`src/rtl/priority_decoder_q.sv`:
```
// priority_decoder_q
// Queued 2-to-4 priority-code decoder. Accepts 2-bit indices over a
// valid/ready handshake, buffers them in a DEPTH-entry FIFO, and drives each
// one as a one-hot line for exactly HOLD consecutive cycles. Consecutive
// codes are replayed back to back with no gap cycle between windows.
//
// Parameters
//   DEPTH : FIFO entries (power of 2, >= 2)
//   HOLD  : cycles each one-hot value stays asserted (>= 1)
//
// Ports
//   clk        : rising-edge clock
//   rst        : synchronous active-high reset
//   in_code    : encoded index, 2'b00 -> line 0 ... 2'b11 -> line 3
//   in_valid   : in_code is valid
//   in_ready   : FIFO has space (combinational from fifo_count and rst)
//   out_onehot : decoded line, 4'b0000 when out_valid is low
//   out_valid  : out_onehot is driving a code
//   fifo_count : entries queued, not counting the one being driven
module priority_decoder_q #(
    parameter int DEPTH = 4,
    parameter int HOLD  = 3
) (
    input  logic                     clk,
    input  logic                     rst,
    input  logic [1:0]               in_code,
    input  logic                     in_valid,
    output logic                     in_ready,
    output logic [3:0]               out_onehot,
    output logic                     out_valid,
    output logic [$clog2(DEPTH):0]   fifo_count
);

    localparam int PW = $clog2(DEPTH);
    localparam int CW = PW + 1;
    localparam int HW = (HOLD > 1) ? $clog2(HOLD) : 1;

    typedef enum logic {
        IDLE  = 1'b0,
        DRIVE = 1'b1
    } state_e;

    function automatic logic [3:0] f_decode(input logic [1:0] code);
        f_decode = 4'b0001 << code;
    endfunction

    // FIFO storage and control
    logic [1:0]    r_mem [DEPTH];
    logic [PW-1:0] r_wr;
    logic [PW-1:0] r_rd;
    logic [CW-1:0] r_count;

    // Output FSM
    state_e        r_state;
    logic [HW-1:0] r_hold;
    logic [3:0]    r_onehot;
    logic          r_valid;

    state_e        w_state_nxt;
    logic [HW-1:0] w_hold_nxt;
    logic [3:0]    w_onehot_nxt;
    logic          w_valid_nxt;
    logic          w_push;
    logic          w_pop;
    logic          w_empty;

    // Full check ignores a same-edge pop on purpose: ready never looks ahead.
    assign in_ready   = (r_count < CW'(DEPTH)) & ~rst;
    assign w_push     = in_valid & in_ready;
    assign w_empty    = (r_count == '0);

    assign out_onehot = r_onehot;
    assign out_valid  = r_valid;
    assign fifo_count = r_count;

    always_comb begin
        w_state_nxt  = r_state;
        w_hold_nxt   = r_hold;
        w_onehot_nxt = r_onehot;
        w_valid_nxt  = r_valid;
        w_pop        = 1'b0;
        case (r_state)
            IDLE: begin
                w_onehot_nxt = 4'b0000;
                w_valid_nxt  = 1'b0;
                if (!w_empty) begin
                    w_pop        = 1'b1;
                    w_onehot_nxt = f_decode(r_mem[r_rd]);
                    w_valid_nxt  = 1'b1;
                    w_hold_nxt   = HW'(HOLD - 1);
                    w_state_nxt  = DRIVE;
                end
            end
            DRIVE: begin
                if (r_hold != '0) begin
                    w_hold_nxt = r_hold - HW'(1);
                end else if (!w_empty) begin
                    // Window expired with work pending: chain straight into
                    // the next code so the line never drops between windows.
                    w_pop        = 1'b1;
                    w_onehot_nxt = f_decode(r_mem[r_rd]);
                    w_valid_nxt  = 1'b1;
                    w_hold_nxt   = HW'(HOLD - 1);
                end else begin
                    w_onehot_nxt = 4'b0000;
                    w_valid_nxt  = 1'b0;
                    w_state_nxt  = IDLE;
                end
            end
            default: begin
                w_onehot_nxt = 4'b0000;
                w_valid_nxt  = 1'b0;
                w_hold_nxt   = '0;
                w_state_nxt  = IDLE;
            end
        endcase
    end

    always_ff @(posedge clk) begin
        if (rst) begin
            r_state  <= IDLE;
            r_hold   <= '0;
            r_onehot <= 4'b0000;
            r_valid  <= 1'b0;
            r_wr     <= '0;
            r_rd     <= '0;
            r_count  <= '0;
        end else begin
            r_state  <= w_state_nxt;
            r_hold   <= w_hold_nxt;
            r_onehot <= w_onehot_nxt;
            r_valid  <= w_valid_nxt;
            if (w_push) begin
                r_wr <= r_wr + PW'(1);
            end
            if (w_pop) begin
                r_rd <= r_rd + PW'(1);
            end
            case ({w_push, w_pop})
                2'b10:   r_count <= r_count + CW'(1);
                2'b01:   r_count <= r_count - CW'(1);
                default: r_count <= r_count;
            endcase
        end
    end

    // Payload needs no reset: pointers and count decide what is ever read.
    always_ff @(posedge clk) begin
        if (w_push) begin
            r_mem[r_wr] <= in_code;
        end
    end

endmodule

```
`config.mk`:
```
export PLATFORM = asap7
export DESIGN_NAME = priority_decoder_q
export DESIGN_NICKNAME = d
export VERILOG_FILES = /design/src/rtl/priority_decoder_q.sv
export SDC_FILE = /design/constraint.sdc
export NUM_CORES = 1
export LEC_CHECK = 0
export ABC_CLOCK_PERIOD_IN_PS = 310
export BUFFER_PORTS_ARGS = -buffer_cell BUFx2_ASAP7_75t_R
export CORE_MARGIN = 1
export CORE_UTILIZATION = 50
export CORNER = BC
export DETAILED_ROUTE_END_ITERATION = 8
export GPL_ROUTABILITY_DRIVEN = 0
export HOLD_SLACK_MARGIN = 10.0
export PLACE_DENSITY = 0.71
export SETUP_SLACK_MARGIN = 10.0
export SYNTH_ARGS = -nofsm -noshare
export SYNTH_HDL_FRONTEND = slang
export SYNTH_SLANG_ARGS = --single-unit
```
`constraint.sdc`:
```
# times in ps, capacitances in fF
create_clock -name clk -period 310 [get_ports clk]
set_input_delay 0 -clock clk [delete_from_list [all_inputs] [get_ports clk]]
set_output_delay 0 -clock clk [all_outputs]
set_load 2 [all_outputs]
```
* Yosys cells after proc, flatten, opt, wreduce, memory -nomap -nowiden
Memory sizes are Yosys's and may differ from the RTL's. A register that Yosys moved wholly into a read port is not among the register bits. Index checks and enable logic that the tools add are counted.
Storage, ports and cells: bits in registers 15, RAM bits 8, input bits 5, word-level logic and storage cells 43, memories kept 1
Operators by class: add/subtract/negate cells 5, magnitude comparators 1, equal/unequal tests 3, shifts and indexed selects 1, mux-type cells 18, bitwise operators 4, reductions and logical operators 3
Memories:
- r_mem | depth 4, width 2, rd ports 1, clocked after Yosys merged registers in 1, write ports 1, line 48 | logic [1:0] r_mem [DEPTH];
Operator list (count):
- 2-to-1 mux 2 bit | 4
- 2-to-1 mux 4 bit | 2
- one-hot mux 4 bit (2 select lines) | 1
- 2-to-1 mux 1 bit | 6
- one-hot mux 1 bit (2 select lines) | 3
- one-hot mux 3 bit (2 select lines) | 1
- adder 2 x 1 -> 2 bit (second input constant) | 2
- one-hot mux 2 bit (2 select lines) | 1
- nonzero test 2 bit | 2
- << shifter 1 x 2 -> 4 bit (first input constant) | 1
- adder 3 x 1 -> 3 bit (second input constant) | 1
- zero test 3 bit | 1
- < comparator 3 bit (second input constant) | 1
- subtractor 3 x 1 -> 3 bit (second input constant) | 1
- AND 1 bit | 2
- equality test 2 x 1 -> 1 bit (second input constant) | 1
- equality test 2 bit (second input constant) | 1
- != test 2 bit (second input constant) | 1
- inverter 1 bit | 2
- subtractor 2 x 1 -> 2 bit (second input constant) | 1

* Depth between registers and ports, before layout
Gate-level depths: netlist (run 1).
depth in word-level cells 6, mapped depth 5, mapped depth without buffers 4

* Least setup slack after synthesis (run 1)
Ideal clock, no wire load.
kind register to register, from register r_count[0] (netlist: fifo_count[0]), to register with a tool-made name, arrival 143.2 ps, setup slack 151.6 ps, stages on the path, launching flop included 5, buffers on the path 0, cells stage by stage DFFHQNx1 > AND3x4 > OR3x2 > XOR2x2 > AND2x2
RTL lines:
- start, declared | line 51 | logic [CW-1:0] r_count;
- start signal, assigned | line 140 | 2'b10: r_count <= r_count + CW'(1);
- start signal, assigned | line 141 | 2'b01: r_count <= r_count - CW'(1);
- start signal, assigned | line 142 | default: r_count <= r_count;

* Final worst setup path (run 1)
from register r_count[2] (netlist: fifo_count[2]), to memory r_mem[2][1]
On the way: cells in the longest elaborated chain, start to end 5
Ends and longest elaborated chain:
- < comparator 3 bit | line 68 | assign in_ready = (r_count < CW'(DEPTH)) & ~rst;
- AND 1 bit | line 68
- AND 1 bit | line 69 | assign w_push = in_valid & in_ready;
- 2-to-1 mux 1 bit | line 149 | if (w_push) begin
- 2-to-1 mux 1 bit (implied by the code) | line 150 | r_mem[r_wr] <= in_code;
- end, declared | line 48
No other way between the ends.

==> out/results.ini, run 1 <==
[status]
status=complete, no violations

[sta]
whs_ps=10.8
fin_skew_ps=3.69
relSlewSlack_pct=78.9
period_minus_slack_ps=172
finalHoldViolCount=0
slew_viol_final=0
setup_slack_ps=138
finalSetupViolations=0
tns_ps=0
post-route-period-util_pct=55.5
worst_pin_slew_ps=67.6
fmax_mhz=5820
rsz0062_at_grt=false

[worst_setup_path]
critPathLaunch=fifo_count[2]
cp.arrival_ps=204
r2r_start=fifo_count[2]
worstPathRequired_ps=342
criticalPathCategory=reg -> reg
crit_fanout=8
crit_path_end_kind=register
startpoint_type=register

[synth]
post_synth.cell_area_avg_um2=0.131
synth_cell_types=23
yosysSeqAreaShare_pct=44.3
synth_xor_area_share_pct=1.95
yosys_register_bits=25
yosys.area_share.simple_pct=24.5
synth_comb_area_leader=simple AND/OR/NAND/NOR gates
syn_inst=126
synth_compound_area_share_pct=21.9
synthAdderAreaFrac_pct=0
synthesis.area_um2=16.5
synth_nets=131
yosysWarnings=1

[floorplanning]
placementRows=20
die_h_um=7.74
die_w_um=7.74
io_pins=14
start_util_pct=53.8
coreArea_um2=30.6
dieArea_um2=59.9

[pwr]
netSwitchingPower_uw=148
combPwrFrac_pct=38.8
leakage_nw=11.5
sw_frac_of_total_pct=34.6
clkPwrFrac_pct=13.9
p_seq_share_pct=47.3
power.density_nw_per_um2=22100
worst_ir_drop_vdd_mv=12.1
p_int_uw=281
p_total_uw=430

[clock_tree]
cts_buffers=3
cts_max_path_buffers=2
cts_tree=done
clock_latency_ps=40
clkSinkCount=25
htreeDepth=1
cts_resized=0
clock-root-buffer=BUFx2
clk_pin_slew_worst_paths_ps=36

[min_path]
hold_path.class=in -> reg
min_from=in_valid

[global_route]
grt_pass1_vias=1084
overflow=0
grt_use_total_pct=5.87
grt_max_degree=17
grt_pass1_wl_um=444

[detailed_routing]
viasPerCell=5.74
firstDrtPassIters=2
m4WireLength_um=17
drc=0
wl_m2_um=106
antenna_left=0
avgRoutedWirePerCell_um=1.34
drt-total-wl_um=256
routed-wl-m3_um=125
dr.first_iter.drc_count=13
vias=1097

[cells_and_area]
antennaDiodeCount=0
areaGrowthSynthToFinish_pct=17.9
nNetsFinal=157
drive_gt1_share_pct=37.7

[flow_run]
drv_cap=0

[placement]
dpl.hpwl_um=186
place_ws_ps=146
numPortBuffers=13

-- cell families after synthesis --
kind of cell,after synthesis
AOI/OAI and AO/OA,33
xor gates and xnor gates,2
buffers and inverters,23
DFF,25
and+or+nand+nor,43
-- worst max-delay path, stage by stage (launching register included) --
cell and delay, ps:
DFFHQNx1 56, NAND2x1 24, OR4x1 41, NAND2x1 13, OA21x2 17, BUFx2 12
-- final cells by class --
type / instances / area, µm²
well taps: 40 / 1.17
inverters: 19 / 0.831
multi-input cells: 78 / 7.96
fillers: 175 / 11.2
clock inverters: 1 / 0.117
repair buffers: 25 / 1.82
flip-flops and latches: 25 / 7.29
clock buffers: 3 / 0.219
-- metrics by stage --
step                area, µm²  utilization (%)  cells
detailed placement       18.2             59.4    175
global route             19.4             63.4    191
global placement         18.2             59.4    175
CTS                      19.4             63.4    191
floorplan                16.5                -    126
finish                   19.4             63.4    191
-- synth_stat cells, drive strengths merged --
cell / count / area share [%]
BUF: 4 / 2.3
AO21: 2 / 1.1
NOR2: 6 / 3.2
AND3: 7 / 4.4
NAND2: 15 / 8.0
OAI21: 3 / 2.1
AND2: 3 / 1.6
AOI21: 4 / 2.8
OR4: 5 / 3.1
DFFHQN: 25 / 44
XNOR2: 1 / 0.97
NOR3: 1 / 0.97
OA21: 13 / 8.1
OR2: 3 / 1.6
AO32: 6 / 4.3
INV: 19 / 5.0
XOR2: 1 / 0.97
OR3: 3 / 1.7
OA211: 5 / 3.5
-- flip-flops by register name, indices dropped and copies added (netlist names), named ones only --
signal,cells
r_mem,8
out_onehot,4
fifo_count,3
r_hold,2
r_rd,2
r_wr,2
out_valid,1
r_state,1
-- final timing paths --
path                        end  slack, ps  depth (start not counted)
setup / recovery    r_mem[2][1]        138                          5
hold / removal    fifo_count[1]         11                          5
setup reg to reg    r_mem[2][1]        138                          5
hold reg to reg     r_mem[2][0]         47                          2
-- power groups by stage --
stage	clock, mW	sequential [mW]	combinational, mW
4_1_cts	0.0605	0.203	0.167
5_1_grt	0.0636	0.206	0.174
2_1_floorplan	0	0.203	0.153
3_5_place_dp	0	0.208	0.161
3_3_place_gp	0	0.208	0.160
6_report	0.0597	0.203	0.167
-- placed cells by master, fill, tap and decap left out, drive strengths merged --
cell type  count
AND2           3
AND3           7
AO21           2
AO32           6
AOI21          4
BUF           28
DFFHQN        25
INV           20
NAND2         15
NOR2           6
NOR3           1
OA21          13
OA211          5
OAI21          3
OR2            3
OR3            3
OR4            5
XNOR2          1
XOR2           1
-- layer usage --
| layer | track usage, % | vias up | share of wire [%] |
|---|---|---|---|
| M1 | - | 475 | - |
| M5 | 1.86 | 0 | 2.3 |
| M4 | 2.94 | 9 | 6.6 |
| M6 | 0 | 0 | 0 |
| M7 | 0 | - | 0 |
| M2 | 12.0 | 573 | 41 |
| M3 | 11.9 | 40 | 49 |
-- repair_timing --
| item | CTS | global route |
|---|---|---|
| hold buffers | 12 | 0 |
| setup buffers | 0 | 0 |
| endpoints found under the hold margin | 16 | 0 |
(Power assumes the default switching activity.)
==> run 2, diff against run 1 <==
--- a/config.mk
+++ b/config.mk
@@ -5,7 +5,7 @@
 export SDC_FILE = /design/constraint.sdc
 export NUM_CORES = 1
 export LEC_CHECK = 0
-export ABC_CLOCK_PERIOD_IN_PS = 310
+export ABC_CLOCK_PERIOD_IN_PS = 180
 export BUFFER_PORTS_ARGS = -buffer_cell BUFx2_ASAP7_75t_R
 export CORE_MARGIN = 1
 export CORE_UTILIZATION = 50
==> constraint.sdc (replaced) <==
# times in ps, capacitances in fF
create_clock -name clk -period 180 [get_ports clk]
set_input_delay 0 -clock clk [delete_from_list [all_inputs] [get_ports clk]]
set_output_delay 0 -clock clk [all_outputs]
set_load 2 [all_outputs]
==> run 2 against run 1 <==
First-iteration DRC count shrank 7.7%. Largest power group unchanged. Maximum frequency rose by 9.6%. Sequential cell count unchanged. Highest routed layer unchanged. Count of clock-buffer cells in the layout up 1. Clock skew up 0.37 ps. Largest cell class unchanged. Final area down 0.90%. Register-to-register slack worse by 110 ps. Worst setup slack lost 110 ps. Non-clock buffer count down 2.
==> out/results.ini, run 2 (same netlist as run 1, synthesis figures left out) <==
[status]
status=complete, no violations

[pwr]
worst_ir_drop_vdd_mv=17.4  ; +45%
leakage_nw=11.4  ; -1.5%
p_total_uw=731  ; +70%
power.density_nw_per_um2=38000  ; +72%

[worst_setup_path]
crit_path_end_kind=register
path_cells=AND3x4 > OR2x2 > OR2x2 > AO32x1
worstPathRequired_ps=209  ; -134 ps
crit_fanout=7  ; -1
crit_top_cell=OR2x2
r2r_end=fifo_count[1]
cp.arrival_ps=186  ; -19 ps
cp_slowest_cell=DFFHQNx1
cp_num_buf_inv=0  ; -1
r2r_cells=4  ; -1
r2r_start=fifo_count[2]
slowest_delay_ps=55  ; about the same
criticalPathCategory=reg -> reg
ff2ff_setup_slack_ps=23  ; -115 ps
path_delay_family=simple AND/OR/NAND/NOR gates
startpoint_type=register

[cells_and_area]
final_cells=189  ; -1.0%
areaGrowthSynthToFinish_pct=16.8
final_util_pct=62.8  ; -0.57 points
largest_register_ffs=8  ; unchanged
final_cell_mix=BUFx2 (26), DFFHQNx1 (25), INVx1 (19)
stdcell_area_um2=19.2  ; -0.90%
drive_gt1_share_pct=36.9  ; -0.84 points
fill_cells=180  ; +2.9%
antennaDiodeCount=0  ; unchanged
nNetsFinal=155  ; -1.3%
mostFrequentLayoutCell=BUFx2
largest_register=r_mem

[placement]
place_area_um2=18.3  ; +0.48%
dp_cells=176  ; +0.57%
numPortBuffers=13  ; unchanged
dpl.hpwl_um=192  ; +3.6%

[sta]
tns_ps=0  ; unchanged
finalSetupViolations=0  ; unchanged
rsz0062_at_grt=false
fin_skew_ps=4.06  ; +0.368 ps
slew_viol_final=0  ; unchanged
period_minus_slack_ps=157  ; -15.1 ps
post-route-period-util_pct=87.1  ; +32 points
finalHoldViolCount=0  ; unchanged
worst_pin_slew_ps=68.9  ; +1.34 ps
relSlewSlack_pct=78.5  ; -0.42 points
fmax_mhz=6380  ; +9.6%

[floorplanning]
die_w_um=7.74  ; unchanged
coreArea_um2=30.6  ; unchanged
io_pins=14  ; unchanged
dieArea_um2=59.9  ; unchanged
start_util_pct=53.8  ; unchanged
placementRows=20  ; unchanged
die_h_um=7.74  ; unchanged

[global_route]
grt_pass1_vias=1058  ; -2.4%
grt_use_total_pct=5.70  ; -0.17 points
grt_pass1_wl_um=440  ; -0.90%
grt_max_degree=15  ; -2
overflow=0  ; unchanged

[detailed_routing]
drt-total-wl_um=263  ; +2.7%
antenna_left=0  ; unchanged
dr.first_iter.drc_count=12  ; -1
viasPerCell=5.84  ; +1.6%
vias=1103  ; +0.55%
firstDrtPassIters=2  ; unchanged
avgRoutedWirePerCell_um=1.39  ; +3.8%
drc=0  ; unchanged

[clock_tree]
postCtsSetupBuffers=0  ; unchanged
clock_latency_ps=38  ; -2 ps
clkSinkCount=25  ; unchanged
cts_tree=done
htreeDepth=1  ; unchanged
clk_pin_slew_worst_paths_ps=32  ; -4 ps
cts_buffers=3  ; unchanged
clock-root-buffer=BUFx2
cts_max_path_buffers=2  ; unchanged

[flow_run]
drv_cap=0  ; unchanged

[min_path]
hold_path.class=in -> reg
hold_path_depth=5  ; unchanged
whs_endpoint=r_mem[2][0]
min_from=in_code[0]

[run 2: layout make-up]
class / instances / area (µm²) / share of cell area, %
multi-input cells: 78 / 7.96 / 41.4
clock buffers: 4 / 0.292 / 1.52
inverters: 19 / 0.831 / 4.32
well taps: 40 / 1.17 / 6.07
flip-flops and latches: 25 / 7.29 / 37.9
repair buffers: 23 / 1.69 / 8.79
[run 2: worst reg2reg max path, delay by kind of cell, from the launching register on]
| kind | cells | stage delay, ps |
|---|---|---|
| AOI/OAI and AO/OA | 1 | 18 |
| DFF | 1 | 55 |
| and+or+nand+nor | 3 | 76 |
[run 2: what timing repair did]
item,4_1_cts,5_1_grt
hold endpoints to repair,16,0
resized for setup,0,0
hold buffers,9,0
[run 2: metal layers]
layer | track usage [%] | vias to the layer above | part of all wire (%) | routed length [µm]
M7 | 0 | - | 0 | 0
M1 | - | 471 | - | -
M2 | 13.5 | 591 | 44 | 116
M5 | 1.86 | 0 | 2.7 | 7
M3 | 10.6 | 33 | 47 | 124
M4 | 1.96 | 8 | 5.7 | 15
M6 | 0 | 0 | 0 | 0
[run 2: through the flow]
stage	setup slack (ps)	hold WS (ps)
finish	23.1	13.0
global route	18.3	15.4
CTS	22.8	13.5
detailed placement	21.1	21.3
global placement	24.1	21.2
floorplan	21.6	5.57
[run 2: worst max-delay path by stage]
| stage | startpoint | end | slack [ps] | cells past startpoint |
|---|---|---|---|---|
| after floorplan | fifo_count[0] | register | 22 | 4 |
| final | fifo_count[2] | fifo_count[1] | 23 | 4 |
| after CTS | fifo_count[2] | fifo_count[1] | 23 | 4 |
| after detailed placement | fifo_count[2] | r_rd[1] | 21 | 4 |
| after global routing | fifo_count[2] | register | 18 | 4 |
| after global placement | fifo_count[2] | r_rd[1] | 24 | 4 |
[run 2: power by group]
part	leakage, nW	total [mW]	switching (mW)	internal [mW]
registers	3.87	0.346	0.0447	0.301
clock network	0.174	0.0936	0.0637	0.0299
logic	7.32	0.291	0.138	0.153
total	11.4	0.731	0.246	0.484
==> run 3, diff against run 2 <==
--- a/config.mk
+++ b/config.mk
@@ -8,12 +8,12 @@
 export ABC_CLOCK_PERIOD_IN_PS = 180
 export BUFFER_PORTS_ARGS = -buffer_cell BUFx2_ASAP7_75t_R
 export CORE_MARGIN = 1
-export CORE_UTILIZATION = 50
+export CORE_UTILIZATION = 42
 export CORNER = BC
 export DETAILED_ROUTE_END_ITERATION = 8
 export GPL_ROUTABILITY_DRIVEN = 0
 export HOLD_SLACK_MARGIN = 10.0
-export PLACE_DENSITY = 0.71
+export RECOVER_POWER = 50
 export SETUP_SLACK_MARGIN = 10.0
 export SYNTH_ARGS = -nofsm -noshare
 export SYNTH_HDL_FRONTEND = slang
==> run 3 against run 2 <==
Combinational power decreased by 2%. Via count grew 1.2%. Total power down 1.3%. Critical path type unchanged.
==> out/results.ini, run 3 (same netlist as run 1, synthesis figures left out) <==
[min_path]
hold_path.class=in -> reg
hold_path_depth=5  ; unchanged
whs_endpoint=fifo_count[1]
min_from=in_valid

[cells_and_area]
largest_register=r_mem
regArea_um2=7.29  ; unchanged
nNetsFinal=155  ; unchanged
final_cell_mix=BUFx2 (27), DFFHQNx1 (25), INVx1 (19)
largest_register_ffs=8  ; unchanged
final_util_pct=52.1  ; -11 points
areaGrowthSynthToFinish_pct=16.7  ; about the same
multiInputGateArea_um2=7.84  ; -1.5%
mostFrequentLayoutCell=BUFx2
final_cells=193  ; +2.1%
antennaDiodeCount=0  ; unchanged
fill_cells=198  ; +10%
drive_gt1_share_pct=36.2  ; -0.67 points

[detailed_routing]
viasPerCell=5.78  ; -0.92%
antenna_left=0  ; unchanged
drc=0  ; unchanged
firstDrtPassIters=2  ; unchanged
vias=1116  ; +1.2%
drt-total-wl_um=265  ; +0.76%
wl_m2_um=118  ; +1.7%
dr.first_iter.drc_count=37  ; +25
routed-wl-m3_um=121  ; -2.4%
top_layer=M5
avgRoutedWirePerCell_um=1.37  ; -1.3%
m4WireLength_um=18  ; +20%

[clock_tree]
cts_tree=done
htreeDepth=1  ; unchanged
clock-root-buffer=BUFx2
clock_latency_ps=37  ; about the same
postCtsSetupBuffers=0  ; unchanged
cts_resized=0  ; unchanged
clk_pin_slew_worst_paths_ps=30  ; -2 ps
cts_max_path_buffers=2  ; unchanged
cts_buffers=3  ; unchanged
clkSinkCount=25  ; unchanged
cts_hold_buf=9  ; unchanged

[global_route]
grt_max_degree=15  ; unchanged
overflow=0  ; unchanged
grt_use_total_pct=5.19  ; -0.51 points
grt_pass1_vias=1089  ; +2.9%
grt_pass1_wl_um=455  ; +3.4%

[pwr]
sw_frac_of_total_pct=34.0  ; +0.26 points
combPwrFrac_pct=39.3  ; -0.6 points
p_total_uw=721  ; -1.3%
power.density_nw_per_um2=37500  ; -1.2%
p_seq_share_pct=47.8  ; +0.5 points
netSwitchingPower_uw=245  ; -0.49%
clkPwrFrac_pct=12.9  ; about the same
p_int_uw=476  ; -1.6%
worst_ir_drop_vdd_mv=9.49  ; -46%
leakage_nw=11.2  ; -1.5%

[sta]
fmax_mhz=6100  ; -4.4%
fin_skew_ps=3.34  ; -0.723 ps
worst_pin_slew_ps=66.5  ; -2.47 ps
relSlewSlack_pct=79.2  ; +0.77 points
post-route-period-util_pct=91.1  ; +4.0 points
finalSetupViolations=0  ; unchanged
tns_ps=0  ; unchanged
period_minus_slack_ps=164  ; +7.20 ps
finalHoldViolCount=0  ; unchanged
rsz0062_at_grt=false
slew_viol_final=0  ; unchanged

[worst_setup_path]
cp.arrival_ps=194  ; +9 ps
crit_fanout=7  ; unchanged
startpoint_type=register
ff2ff_setup_slack_ps=16  ; -7 ps
r2r_end=fifo_count[2]
worstPathRequired_ps=210  ; about the same
r2r_start=fifo_count[2]
cp_slowest_cell=DFFHQNx1
path_delay_family=simple AND/OR/NAND/NOR gates
cp_num_buf_inv=0  ; unchanged
crit_path_end_kind=register
criticalPathCategory=reg -> reg
path_cells=AND3x1 > OR2x2 > OR2x2 > AO32x1
crit_top_cell=OR2x2
r2r_cells=4  ; unchanged
slowest_delay_ps=54  ; about the same
crit_cells=4  ; unchanged

[placement]
dpl.hpwl_um=196  ; +1.7%
numPortBuffers=13  ; unchanged
dp_cells=180  ; +2.3%

[floorplanning]
die_w_um=8.26  ; +6.8%
coreArea_um2=36.9  ; +20%
die_h_um=8.26  ; +6.8%
dieArea_um2=68.2  ; +14%
io_pins=14  ; unchanged
start_util_pct=44.6  ; -9.1 points
placementRows=22  ; +10%

[status]
status=complete, no violations

[flow_run]
drv_cap=0  ; unchanged

-- run 3: cell count changes in the layout (fill, tap and decap cells not counted) --
| cell | delta |
|---|---|
| AND3x4 | -1 |
| BUFx3 | -1 |
| BUFx2 | +1 |
| AND3x1 | +1 |
-- run 3: tightest hold or removal path, delay by kind of cell --
family                 cells  cell delay, ps
AO/OA/AOI/OAI              3              39
AND/OR/NAND/NOR            1              15
buffers and inverters      1              10
-- run 3: worst max path at each step --
stage,end,startpoint
5_1_grt,fifo_count[1],fifo_count[2]
3_3_place_gp,r_rd[1],fifo_count[2]
4_1_cts,r_mem[3][0],fifo_count[2]
3_5_place_dp,r_rd[1],fifo_count[2]
6_report,fifo_count[2],fifo_count[2]
2_1_floorplan,register,fifo_count[0]
-- run 3: layout make-up --
class                           instances  share of cell area, %
Inverter                               19                   4.32
Tap cell                               44                   6.68
Clock buffer                            4                   1.52
Timing Repair Buffer                   23                   8.73
Multi-Input combinational cell         78                   40.8
Sequential cell                        25                   37.9
-- run 3: power groups by stage --
stage / clock, mW / combinational (mW) / sequential (mW)
after floorplan: 0 / 0.263 / 0.350
after global placement: 0 / 0.285 / 0.355
after detailed placement: 0 / 0.287 / 0.355
after CTS: 0.0946 / 0.292 / 0.346
after global routing: 0.0989 / 0.297 / 0.349
final: 0.0929 / 0.284 / 0.345
-- run 3: layer usage --
metal,vias to the layer above,global-route usage [%]
M2,586,12.9
M7,-,0
M4,9,1.60
M3,50,9.19
M1,471,-
M5,0,1.74
M6,0,0
-- run 3: per-stage QoR --
stage                     setup WS, ps  hold WS [ps]  cell area [µm²]
after floorplan                   21.6          5.57             16.5
after global placement            24.5          21.3             18.4
after detailed placement          22.7          21.3             18.4
after CTS                         23.7          13.1             19.3
after global routing              10.0          16.1             19.2
final                             15.9          14.8             19.2
